===== src/rtl/lc3b_types.sv =====
// rtl/lc3b_types.sv - shared predictor widths and the in-flight branch entry layout
package lc3b_types;

  localparam int LC3B_LS = 8;
  localparam int LC3B_GS = 6;

  // Field order matches the flat word the queue stores, MSB first.
  typedef struct packed {
    logic [LC3B_LS-1:0] l_index;
    logic [LC3B_GS-1:0] g_index;
    logic [1:0]         pred;
    logic               taken;
  } buq_entry_t;

endpackage


===== src/rtl/branch_update_queue_if.sv =====
// rtl/branch_update_queue_if.sv - fetch/execute side bundle of the branch update queue
interface branch_update_queue_if
  import lc3b_types::*;
#(
  parameter int ls    = LC3B_LS,
  parameter int gs    = LC3B_GS,
  parameter int DEPTH = 4
);
  localparam int CW = $clog2(DEPTH + 1);

  logic          push;
  logic [ls-1:0] push_l_index;
  logic [gs-1:0] push_g_index;
  logic [1:0]    push_pred;
  logic          push_taken;
  logic          resolve;
  logic          resolve_taken;
  logic          flush;

  logic          update;
  logic          result;
  logic [ls-1:0] lup_index;
  logic [gs-1:0] gup_index;
  logic [1:0]    pred_out;
  logic          mispredict;
  logic          full;
  logic          empty;
  logic [CW-1:0] count;
  logic [15:0]   stat_resolved;
  logic [15:0]   stat_mispred;

  modport master (
    output push, push_l_index, push_g_index, push_pred, push_taken,
    output resolve, resolve_taken, flush,
    input  update, result, lup_index, gup_index, pred_out, mispredict,
    input  full, empty, count, stat_resolved, stat_mispred
  );

  modport slave (
    input  push, push_l_index, push_g_index, push_pred, push_taken,
    input  resolve, resolve_taken, flush,
    output update, result, lup_index, gup_index, pred_out, mispredict,
    output full, empty, count, stat_resolved, stat_mispred
  );

endinterface


===== src/rtl/branch_update_fifo.sv =====
// rtl/branch_update_fifo.sv - program-order storage for in-flight branch entries
module branch_update_fifo #(
  parameter int W     = 17,
  parameter int DEPTH = 4
) (
  input  logic                       clk,
  input  logic                       rst_n,
  input  logic                       wr_req,
  input  logic [W-1:0]               wr_data,
  input  logic                       rd_req,
  input  logic                       flush,
  output logic [W-1:0]               rd_data,
  output logic                       rd_ok,
  output logic [$clog2(DEPTH+1)-1:0] count,
  output logic                       full,
  output logic                       empty
);
  localparam int AW = $clog2(DEPTH);
  localparam int CW = $clog2(DEPTH + 1);

  logic [W-1:0]  mem_q [DEPTH];
  logic [AW-1:0] wr_ptr_q, wr_ptr_d;
  logic [AW-1:0] rd_ptr_q, rd_ptr_d;
  logic [CW-1:0] count_q, count_d;
  logic          wr_ok;

  assign empty   = (count_q == '0);
  assign full    = (count_q == CW'(DEPTH));
  assign count   = count_q;
  assign rd_data = mem_q[rd_ptr_q];

  // A full queue still takes a push when the head retires in the same cycle.
  assign rd_ok = rd_req && !empty;
  assign wr_ok = wr_req && !flush && (!full || rd_ok);

  always_comb begin
    wr_ptr_d = wr_ptr_q;
    rd_ptr_d = rd_ptr_q;
    count_d  = count_q;
    if (flush) begin
      wr_ptr_d = '0;
      rd_ptr_d = '0;
      count_d  = '0;
    end else begin
      if (wr_ok) wr_ptr_d = wr_ptr_q + AW'(1);
      if (rd_ok) rd_ptr_d = rd_ptr_q + AW'(1);
      case ({wr_ok, rd_ok})
        2'b10:   count_d = count_q + CW'(1);
        2'b01:   count_d = count_q - CW'(1);
        default: count_d = count_q;
      endcase
    end
  end

  always_ff @(posedge clk) begin
    if (!rst_n) begin
      wr_ptr_q <= '0;
      rd_ptr_q <= '0;
      count_q  <= '0;
    end else begin
      wr_ptr_q <= wr_ptr_d;
      rd_ptr_q <= rd_ptr_d;
      count_q  <= count_d;
    end
  end

  always_ff @(posedge clk) begin
    if (wr_ok) mem_q[wr_ptr_q] <= wr_data;
  end

endmodule


===== src/rtl/branch_update_queue.sv =====
// rtl/branch_update_queue.sv - branch predictor training queue; BUQ_STATS_EN adds resolve/mispredict counters
module branch_update_queue
  import lc3b_types::*;
#(
  parameter int ls    = LC3B_LS,
  parameter int gs    = LC3B_GS,
  parameter int DEPTH = 4
) (
  input logic                  clk,
  input logic                  rst_n,
  branch_update_queue_if.slave bus
);
  localparam int W = ls + gs + 3;

  logic [W-1:0]  wr_data;
  logic [W-1:0]  head;
  logic          rd_ok;
  logic [ls-1:0] head_l;
  logic [gs-1:0] head_g;
  logic [1:0]    head_pred;
  logic          head_taken;
  logic          mispred_now;

  assign wr_data = {bus.push_l_index, bus.push_g_index, bus.push_pred, bus.push_taken};

  branch_update_fifo #(
    .W     (W),
    .DEPTH (DEPTH)
  ) u_fifo (
    .clk     (clk),
    .rst_n   (rst_n),
    .wr_req  (bus.push),
    .wr_data (wr_data),
    .rd_req  (bus.resolve),
    .flush   (bus.flush),
    .rd_data (head),
    .rd_ok   (rd_ok),
    .count   (bus.count),
    .full    (bus.full),
    .empty   (bus.empty)
  );

  assign head_l      = head[W-1 -: ls];
  assign head_g      = head[gs+2:3];
  assign head_pred   = head[2:1];
  assign head_taken  = head[0];
  assign mispred_now = rd_ok && (bus.resolve_taken ^ head_taken);

  logic          update_q, update_d;
  logic          result_q, result_d;
  logic [ls-1:0] lup_q, lup_d;
  logic [gs-1:0] gup_q, gup_d;
  logic [1:0]    pred_q, pred_d;
  logic          mispredict_q, mispredict_d;

  // A flush does not stop the head from retiring, so training keys only on rd_ok.
  always_comb begin
    update_d     = rd_ok;
    mispredict_d = mispred_now;
    result_d     = result_q;
    lup_d        = lup_q;
    gup_d        = gup_q;
    pred_d       = pred_q;
    if (rd_ok) begin
      result_d = bus.resolve_taken;
      lup_d    = head_l;
      gup_d    = head_g;
      pred_d   = head_pred;
    end
  end

  always_ff @(posedge clk) begin
    if (!rst_n) begin
      update_q     <= 1'b0;
      result_q     <= 1'b0;
      lup_q        <= '0;
      gup_q        <= '0;
      pred_q       <= '0;
      mispredict_q <= 1'b0;
    end else begin
      update_q     <= update_d;
      result_q     <= result_d;
      lup_q        <= lup_d;
      gup_q        <= gup_d;
      pred_q       <= pred_d;
      mispredict_q <= mispredict_d;
    end
  end

  assign bus.update     = update_q;
  assign bus.result     = result_q;
  assign bus.lup_index  = lup_q;
  assign bus.gup_index  = gup_q;
  assign bus.pred_out   = pred_q;
  assign bus.mispredict = mispredict_q;

`ifdef BUQ_STATS_EN
  logic [15:0] stat_resolved_q, stat_resolved_d;
  logic [15:0] stat_mispred_q, stat_mispred_d;

  always_comb begin
    stat_resolved_d = stat_resolved_q;
    stat_mispred_d  = stat_mispred_q;
    if (rd_ok && stat_resolved_q != 16'hFFFF) stat_resolved_d = stat_resolved_q + 16'd1;
    if (mispred_now && stat_mispred_q != 16'hFFFF) stat_mispred_d = stat_mispred_q + 16'd1;
  end

  always_ff @(posedge clk) begin
    if (!rst_n) begin
      stat_resolved_q <= '0;
      stat_mispred_q  <= '0;
    end else begin
      stat_resolved_q <= stat_resolved_d;
      stat_mispred_q  <= stat_mispred_d;
    end
  end

  assign bus.stat_resolved = stat_resolved_q;
  assign bus.stat_mispred  = stat_mispred_q;
`else
  assign bus.stat_resolved = 16'h0000;
  assign bus.stat_mispred  = 16'h0000;
`endif

endmodule


===== src/flat_wrapper.sv =====
// flat-port wrapper written by rule: the top's interface ports become plain ports
module branch_update_queue_flat import lc3b_types::*;
#(
  parameter int ls    = LC3B_LS,
  parameter int gs    = LC3B_GS,
  parameter int DEPTH = 4
)
  (clk, rst_n, bus_push, bus_push_l_index, bus_push_g_index, bus_push_pred, bus_push_taken, bus_resolve, bus_resolve_taken, bus_flush, bus_update, bus_result, bus_lup_index, bus_gup_index, bus_pred_out, bus_mispredict, bus_full, bus_empty, bus_count, bus_stat_resolved, bus_stat_mispred);
  branch_update_queue_if #(.ls(ls), .gs(gs), .DEPTH(DEPTH)) bus_i ();
  input logic clk;
  input logic rst_n;
  input wire logic [$bits(bus_i.push)-1:0] bus_push;
  input wire logic [$bits(bus_i.push_l_index)-1:0] bus_push_l_index;
  input wire logic [$bits(bus_i.push_g_index)-1:0] bus_push_g_index;
  input wire logic [$bits(bus_i.push_pred)-1:0] bus_push_pred;
  input wire logic [$bits(bus_i.push_taken)-1:0] bus_push_taken;
  input wire logic [$bits(bus_i.resolve)-1:0] bus_resolve;
  input wire logic [$bits(bus_i.resolve_taken)-1:0] bus_resolve_taken;
  input wire logic [$bits(bus_i.flush)-1:0] bus_flush;
  output wire logic [$bits(bus_i.update)-1:0] bus_update;
  output wire logic [$bits(bus_i.result)-1:0] bus_result;
  output wire logic [$bits(bus_i.lup_index)-1:0] bus_lup_index;
  output wire logic [$bits(bus_i.gup_index)-1:0] bus_gup_index;
  output wire logic [$bits(bus_i.pred_out)-1:0] bus_pred_out;
  output wire logic [$bits(bus_i.mispredict)-1:0] bus_mispredict;
  output wire logic [$bits(bus_i.full)-1:0] bus_full;
  output wire logic [$bits(bus_i.empty)-1:0] bus_empty;
  output wire logic [$bits(bus_i.count)-1:0] bus_count;
  output wire logic [$bits(bus_i.stat_resolved)-1:0] bus_stat_resolved;
  output wire logic [$bits(bus_i.stat_mispred)-1:0] bus_stat_mispred;
  assign bus_i.push = bus_push;
  assign bus_i.push_l_index = bus_push_l_index;
  assign bus_i.push_g_index = bus_push_g_index;
  assign bus_i.push_pred = bus_push_pred;
  assign bus_i.push_taken = bus_push_taken;
  assign bus_i.resolve = bus_resolve;
  assign bus_i.resolve_taken = bus_resolve_taken;
  assign bus_i.flush = bus_flush;
  assign bus_update = bus_i.update;
  assign bus_result = bus_i.result;
  assign bus_lup_index = bus_i.lup_index;
  assign bus_gup_index = bus_i.gup_index;
  assign bus_pred_out = bus_i.pred_out;
  assign bus_mispredict = bus_i.mispredict;
  assign bus_full = bus_i.full;
  assign bus_empty = bus_i.empty;
  assign bus_count = bus_i.count;
  assign bus_stat_resolved = bus_i.stat_resolved;
  assign bus_stat_mispred = bus_i.stat_mispred;
  branch_update_queue #(.ls(ls), .gs(gs), .DEPTH(DEPTH)) u_core (.clk(clk), .rst_n(rst_n), .bus(bus_i));
endmodule

===== config.mk =====
export PLATFORM = asap7
export DESIGN_NAME = branch_update_queue_flat
export DESIGN_NICKNAME = d
export VERILOG_FILES = /design/src/rtl/lc3b_types.sv /design/src/rtl/branch_update_queue_if.sv /design/src/rtl/branch_update_fifo.sv /design/src/rtl/branch_update_queue.sv /design/src/flat_wrapper.sv
export SDC_FILE = /design/constraint.sdc
export NUM_CORES = 1
export LEC_CHECK = 0
export ABC_CLOCK_PERIOD_IN_PS = 460
export BUFFER_PORTS_ARGS = -buffer_cell BUFx2_ASAP7_75t_R
export CAP_MARGIN = 20
export CORE_MARGIN = 0.75
export CORE_UTILIZATION = 58
export CORNER = WC
export DETAILED_ROUTE_END_ITERATION = 7
export GPL_ROUTABILITY_DRIVEN = 0
export PLACE_DENSITY = 0.9
export RECOVER_POWER = 100
export SYNTH_ARGS = -nofsm -noshare
export SYNTH_HDL_FRONTEND = slang
export SYNTH_HIERARCHICAL = 1
export SYNTH_MINIMUM_KEEP_SIZE = 0
export SYNTH_SLANG_ARGS = --single-unit

===== constraint.sdc =====
# times in ps, capacitances in fF
create_clock -name clk -period 460 [get_ports clk]
set_input_delay 46 -clock clk [delete_from_list [all_inputs] [get_ports clk]]
set_output_delay 46 -clock clk [all_outputs]
set_load 5 [all_outputs]

==> results of run 1 <==
what timing repair did:
item,4_1_cts,5_1_grt
gates resized for setup,0,0
setup endpoints to repair,0,0
hold endpoints to repair,0,2
hold buffers,0,2
power groups by stage:
| stage | combinational, mW | clock, mW | sequential [mW] |
|---|---|---|---|
| finish | 0.0669 | 0.125 | 0.230 |
| global route | 0.0700 | 0.131 | 0.230 |
| CTS | 0.0659 | 0.125 | 0.230 |
| detailed placement | 0.0655 | 0 | 0.238 |
| global placement | 0.0643 | 0 | 0.238 |
| floorplan | 0.0608 | 0 | 0.237 |
per-layer routing:
layer / vias up / wire length, um
M4: 53 / 146
M1: 1930 / -
M6: 0 / 0
M2: 2520 / 459
M3: 356 / 624
M7: - / 0
M5: 0 / 31
worst max-delay path by stage:
stage,start,end,slack (ps),cells after the start
6_report,register,u_core/bus.mispredict,34,6
3_5_place_dp,u_core/u_fifo/count[0],u_core/bus.gup_index[3],49,6
5_1_grt,u_core/u_fifo/count[2],u_core/u_fifo/mem_q[3][5],19,4
4_1_cts,u_core/u_fifo/count[0],u_core/bus.gup_index[3],43,6
3_3_place_gp,u_core/u_fifo/count[0],u_core/u_fifo/mem_q[3][13],59,5
2_1_floorplan,u_core/u_fifo/count[0],u_core/u_fifo/mem_q[3][10],62,5
layout by cell type, fill, tap and decap left out:
cell and count:
INVx1 96, DFFHQNx1 93, AO21x1 87, BUFx2 56, AND4x1 52, NOR2x1 36, OA21x2 35, TIELOx1 32
AND2x2 23, NAND2x1 21, OA211x2 18, OR4x1 18, BUFx4 9, BUFx3 6, OR3x1 5, AND3x1 5
BUFx10 4, AND2x4 3, AOI211x1 3, XNOR2x2 3, BUFx6f 2, AOI21x1 2, DFFHQNx2 2, INVx3 1
BUFx4f 1, INVx5 1, XOR2x2 1, NAND3x1 1, INVx2 1, AO211x2 1, DFFHQNx3 1, BUFx5 1
area by class of cell:
class,count,area [um2],area share (%)
clock inverter,2,0.175,0.238
clock buffer,14,1.85,2.52
sequential,96,28.1,38.1
timing repair buffer,65,5.02,6.81
tap,80,2.33,3.17
tie,32,1.40,1.90
multi-input combinational,314,30.5,41.5
inverter,97,4.26,5.78
sequential cells by signal, indices dropped and copies added (netlist names), named ones only:
signal / count
u_core/bus.gup_index: 6
u_core/bus.lup_index: 8
u_core/bus.mispredict: 1
u_core/bus.pred_out: 2
u_core/bus.result: 1
u_core/bus.update: 1
u_core/u_fifo/count: 3
u_core/u_fifo/mem_q: 68
u_core/u_fifo/rd_ptr_q: 2
u_core/u_fifo/wr_ptr_q: 2
cells by family (layout without fill, tap and decap cells):
logic type             count (synthesis)  in the layout  share of synthesized area (%)
other                                  1             32                         0.0631
AND/OR/NAND/NOR                      164            164                           22.5
AO/OA/AOI/OAI                        146            146                           20.6
XOR/XNOR                               4              4                          0.925
flip-flops                            96             96                           40.4
buffers and inverters                175            178                           15.5
through the flow:
step | area, um2 | instances
after floorplan | 70.7 | 617
after global routing | 73.6 | 700
final | 73.6 | 700
after CTS | 73.5 | 698
after detailed placement | 71.5 | 682
after global placement | 71.5 | 682
cells in the mapped netlist, types with 4 or more instances:
library cell | instances | area share (%)
INVx1 | 97 | 6.1
DFFHQNx1 | 96 | 40
AO21x1 | 87 | 11
BUFx2 | 65 | 6.8
AND4x1 | 52 | 7.7
NOR2x1 | 36 | 4.5
OA21x2 | 35 | 5.2
AND2x2 | 23 | 2.9
NAND2x1 | 21 | 2.6
OA211x2 | 18 | 3.0
OR4x1 | 18 | 2.6
BUFx3 | 8 | 1.0
OR3x1 | 5 | 0.63
AND3x1 | 4 | 0.50
worst register-to-register path: cells and delay by family, from the launching register on:
kind                      cells  stage delay, ps
buffers and inverters         1             101
DFF                           1             114
and+or+nand+nor               2              66
AOI/OAI and AO/OA             2              75
xor gates and xnor gates      1              51
==> impl_metrics.csv, run 1 <==
group,metric,value,unit
outcome,status,"finished, final reports clean",
sta,fin_crit_sh,92.5,%
cells_and_area,num_antenna_cells,0,
logic_synthesis,yosysSeqAreaShare,40.4,%
cts,cts_setup_buffers,0,
placement,hpwlAfterDp,846,um
global_route,grtUsagem4,3.13,%
floorplan,ioPinCount,79,
sta,report.final.slew_viol_count,0,
sta,rsz0062_at_grt,"false",
logic_synthesis,synthCells,586,
global_route,top_usage_layer,"M2",
floorplan,fp-row-count,40,
worst_setup_path,r2r.worst_path.cells,6,
pwr,pwr-share-seq,54.4,%
floorplan,die_h,12.4,um
drt,routed-via-count,4859,
sta,finClkSkew,7.20,ps
sta,hold_viol,0,
global_route,grt_pass1_wl,2.03,mm
worst_setup_path,cp-end-kind,"register",
pwr,peakVddDrop,3.31,mV
sta,final.setup.worst_slack,34.4,ps
worst_setup_path,crit_path_cell_trace,"BUFx2, NOR2x1, AO21x1, AO21x1, XOR2x2, AND2x2",
worst_hold_path,min_to,"u_core/u_fifo/mem_q[1][2]",
cts,cts_tree,"built",
worst_setup_path,crit_top_cell,"AO21x1",
logic_synthesis,syn_avg_cell_area,0.118,um2
pwr,power_switching_share,26.0,%
logic_synthesis,ys.flop_type,"DFFHQNx1",
pwr,switching_power,0.110,mW
floorplan,core,118,um2
worst_setup_path,worstSetupStartpointType,"register",
worst_setup_path,slowest_stage,"DFFHQNx3",
cells_and_area,syn2layout_area_growth,6.16,%
drt,drc,0,
sta,setup_viol,0,
drt,drt-initial-drc-count,112,
worst_hold_path,worstHoldStart,"bus_push_pred[1]",
worst_hold_path,hp-class,"input port to register",
worst_setup_path,cp_slowest_stage_delay,114,ps
cells_and_area,fin_util,62.5,%
cells_and_area,drive_gt1_share,27.3,%
worst_setup_path,regToRegSetupSlack,34,ps
logic_synthesis,ys_types,25,
cts,clkSinkCount,96,
pwr,intPower,0.311,mW
pwr,power,0.422,mW
global_route,globalRouteTotalUtil,10.2,%
pwr,p_comb_share,15.9,%
drt,dr.pass1.iters,4,
worst_setup_path,cpLargestDelayFamily,"flip-flops",
global_route,grtUsagem2,23.5,%
placement,post-place-ws,49.2,ps
cts,cts_buffer_depth,2,
logic_synthesis,synth_seq_cells,96,
cts,numCtsBuffers,9,
floorplan,initial_core_util,58.9,%
sta,timing.hold.ws,5.57,ps
cts,clk_pin_slew,42,ps
global_route,globalRoutem3Util,20.5,%
pwr,power_frac_clock,29.7,%
worst_setup_path,arrival,502,ps
global_route,grt_max_degree,55,
sta,max_freq,2350,MHz
cts,root_buffer,"BUFx4",
floorplan,dieArea,155,um2
worst_setup_path,worstReg2RegEnd,"u_core/bus.mispredict",
drt,routed_wl,1.26,mm
worst_hold_path,whs_path_depth,3,
logic_synthesis,syn_area,69.3,um2
sta,fin_crit,426,ps
cts,insertion_delay,95,ps
logic_synthesis,synthArstFlopShare,0,%
sta,setup-tns-final,0,ps
global_route,grt_pass1_vias,4474,
worst_setup_path,worstPathMaxFanout,25,
drt,viasPerCell,6.94,
drt,antenna_left,0,
pwr,powerDensity,5730,mW/mm2
floorplan,die-width,12.4,um
worst_setup_path,required,536,ps
sta,tightest_slew,212,ps
run,cap_violations,0,
worst_setup_path,cp.buffers_inverters,1,
pwr,power.leakage,957,nW
global_route,grt_overflow,0,
cts,cts_htree_levels,3,
drt,wl_per_cell,1.80,um
cells_and_area,nFillCells,617,
sta,relSlewSlack,33.7,%
placement,io_buffers,46,
logic_synthesis,yosysWarnings,34,
cells_and_area,nNetsFinal,638,
worst_setup_path,critical_path_class,"register to register",
(Power assumes the default switching activity.)
==> run 2: changes to the inputs <==
Settings changed: ABC_CLOCK_PERIOD_IN_PS 460 to 340, CORE_UTILIZATION 58 to 52, PLACE_DENSITY 0.9 to 0.86.
Clock period 460 ps to 340 ps, I/O delays scaled along.
==> run 2 against run 1 <==
  * The flow now finishes with violations (negative setup slack)
  * Total power up 32%
  * Hold slack better by 10 ps
  * Sequential share of layout area down 3.9 points
  * Largest cell class unchanged
  * First-iteration DRC count up 26%
  * Critical endpoint is now u_core/bus.lup_index[1]
  * Routed wire length up 8.3%
  * Largest power group unchanged
  * Register-to-register slack worse by 65 ps
  * Clock power up 15%
  * Flip-flop and latch count unchanged
  * Global-route usage down 0.16 points
  * Critical path depth unchanged
  * Non-clock buffer count up 54
==> impl_metrics.csv, run 2 (synthesis results as in run 1) <==
group,metric,value,unit
cells_and_area,layout_commonest_cell,"DFFHQNx1",
worst_hold_path,min_to,"u_core/bus.gup_index[5]",
sta,setup-tns-final,-1434,ps
cts,clkSinkCount,96,
cells_and_area,syn2layout_area_growth,18.1,%
worst_setup_path,required,416,ps
global_route,grt_pass1_vias,4860,
worst_hold_path,whs_path_depth,3,
outcome,violations,"negative setup slack",
pwr,powerDensity,6810,mW/mm2
worst_setup_path,cp-end-kind,"register",
worst_setup_path,worstPathMaxFanout,34,
floorplan,dieArea,170,um2
drt,routed_wl,1.37,mm
worst_setup_path,r2r.worst_path.cells,6,
sta,timing.hold.ws,15.6,ps
floorplan,initial_core_util,53.2,%
cells_and_area,num_antenna_cells,0,
worst_setup_path,worstReg2RegEnd,"u_core/bus.lup_index[1]",
pwr,power.leakage,1210,nW
sta,finClkSkew,6.74,ps
global_route,grt_overflow,0,
sta,fin_crit_sh,109,%
sta,hold_viol,0,
global_route,grt_max_degree,38,
cts,cts_buffer_depth,2,
cts,numCtsBuffers,9,
worst_hold_path,hp-class,"input port to register",
placement,post-place-ws,-23.8,ps
drt,viasPerCell,6.66,
cells_and_area,largest_register_ffs,68,
worst_setup_path,arrival,446,ps
cells_and_area,register_area,28.1,um2
cells_and_area,nFillCells,657,
floorplan,core,130,um2
sta,setup_viol,90,
cts,root_buffer,"BUFx4",
sta,fin_crit,371,ps
drt,antenna_left,0,
cells_and_area,drive_gt1_share,35.7,%
run,cap_violations,0,
cells_and_area,nNetsFinal,693,
cts,cts_htree_levels,3,
cells_and_area,regMostFlops,"u_core/u_fifo/mem_q",
drt,dr.pass1.iters,4,
cts,cts_tree,"built",
worst_setup_path,regToRegSetupSlack,-31,ps
worst_hold_path,worstHoldStart,"rst_n",
floorplan,ioPinCount,79,
drt,drc,0,
cts,clk_pin_slew,42,ps
sta,tightest_slew,130,ps
drt,wl_per_cell,1.80,um
sta,report.final.slew_viol_count,0,
floorplan,die_h,13.0,um
sta,rsz0062_at_grt,"true",
cells_and_area,multiInputGateArea,32.3,um2
worst_setup_path,worstSetupStartpointType,"register",
placement,hpwlAfterDp,908,um
floorplan,die-width,13.0,um
global_route,globalRouteTotalUtil,10.0,%
cells_and_area,most-common-layout-cells,"93 x DFFHQNx1, 92 x INVx1, 87 x AO21x1",
outcome,status,"finished, violations left",
sta,relSlewSlack,59.3,%
worst_setup_path,critical_path_class,"register to register",
sta,final.setup.worst_slack,-30.6,ps
drt,drt-initial-drc-count,141,
sta,max_freq,2700,MHz
global_route,grt_pass1_wl,2.17,mm
pwr,peakVddDrop,2.68,mV
drt,routed-via-count,5056,
pwr,power,0.558,mW
cells_and_area,fin_util,62.8,%
cts,insertion_delay,95,ps
floorplan,fp-row-count,42,
placement,io_buffers,46,
==> run 2: changes by cell type in the layout (fill, tap and decap cells not counted), moves of 3 or more <==
cell	delta
AND2x2	-12
AND2x4	+12
BUFx10	-3
BUFx12f	+7
BUFx2	+22
BUFx3	+9
BUFx6f	+19
INVx1	-4
NOR2x1	-11
NOR2x2	+11
==> run 2: area by class of cell <==
cell class / instances / share of cell area [%]
well taps: 84 / 2.99
multi-input cells: 315 / 39.4
repair buffers: 119 / 14.4
clock buffers: 14 / 1.78
inverters: 97 / 5.34
flip-flops and latches: 96 / 34.2
clock inverters: 2 / 0.178
tie cells: 32 / 1.71
==> run 2: worst max-delay path, cell delays in order, from the launching register on <==
cell and delay (ps):
DFFHQNx3 138, BUFx12f 53, NAND2x1 22, OA211x2 41, AO21x1 32, AND2x4 31
OA21x2 28
==> run 2: power by group <==
group / switching, mW / internal (mW) / total, mW
Sequential: 0.0125 / 0.298 / 0.311
Clock: 0.0840 / 0.0597 / 0.144
Combinational: 0.0526 / 0.0497 / 0.103
==> run 2: metrics by stage <==
stage | cells | cell area [um2]
floorplan | 617 | 72.0
global placement | 709 | 75.2
detailed placement | 709 | 75.2
CTS | 753 | 80.6
global route | 759 | 81.9
finish | 759 | 81.9
==> run 2: repair_timing <==
action | in CTS | in global routing
hold endpoints to repair | 55 | 2
gates resized for setup | 39 | 21
cloned | 4 | 1
hold buffers | 18 | 1
setup buffers | 6 | 4
endpoints found under the setup margin | 85 | 97
pin swaps | 4 | 7
==> run 2: worst max path at each step <==
| stage | cells after the start | to | from | slack (ps) |
|---|---|---|---|---|
| after global placement | 5 | u_core/bus.mispredict | register | -21 |
| final | 6 | u_core/bus.lup_index[1] | register | -31 |
| after global routing | 6 | u_core/u_fifo/mem_q[2][1] | u_core/u_fifo/count[1] | -39 |
| after CTS | 6 | u_core/bus.lup_index[1] | register | -24 |
| after floorplan | 5 | u_core/u_fifo/mem_q[1][3] | u_core/u_fifo/count[0] | -52 |
| after detailed placement | 5 | u_core/bus.mispredict | register | -24 |
==> run 2: metal layers <==
metal	vias to the layer above	global-route usage (%)	part of all wire (%)	wire, um
M7	-	0	0	0
M5	2	3.38	3.4	47
M3	387	21.0	49	676
M4	59	2.16	11	145
M6	0	0	0	0
M1	2042	-	-	-
M2	2566	22.1	36	498
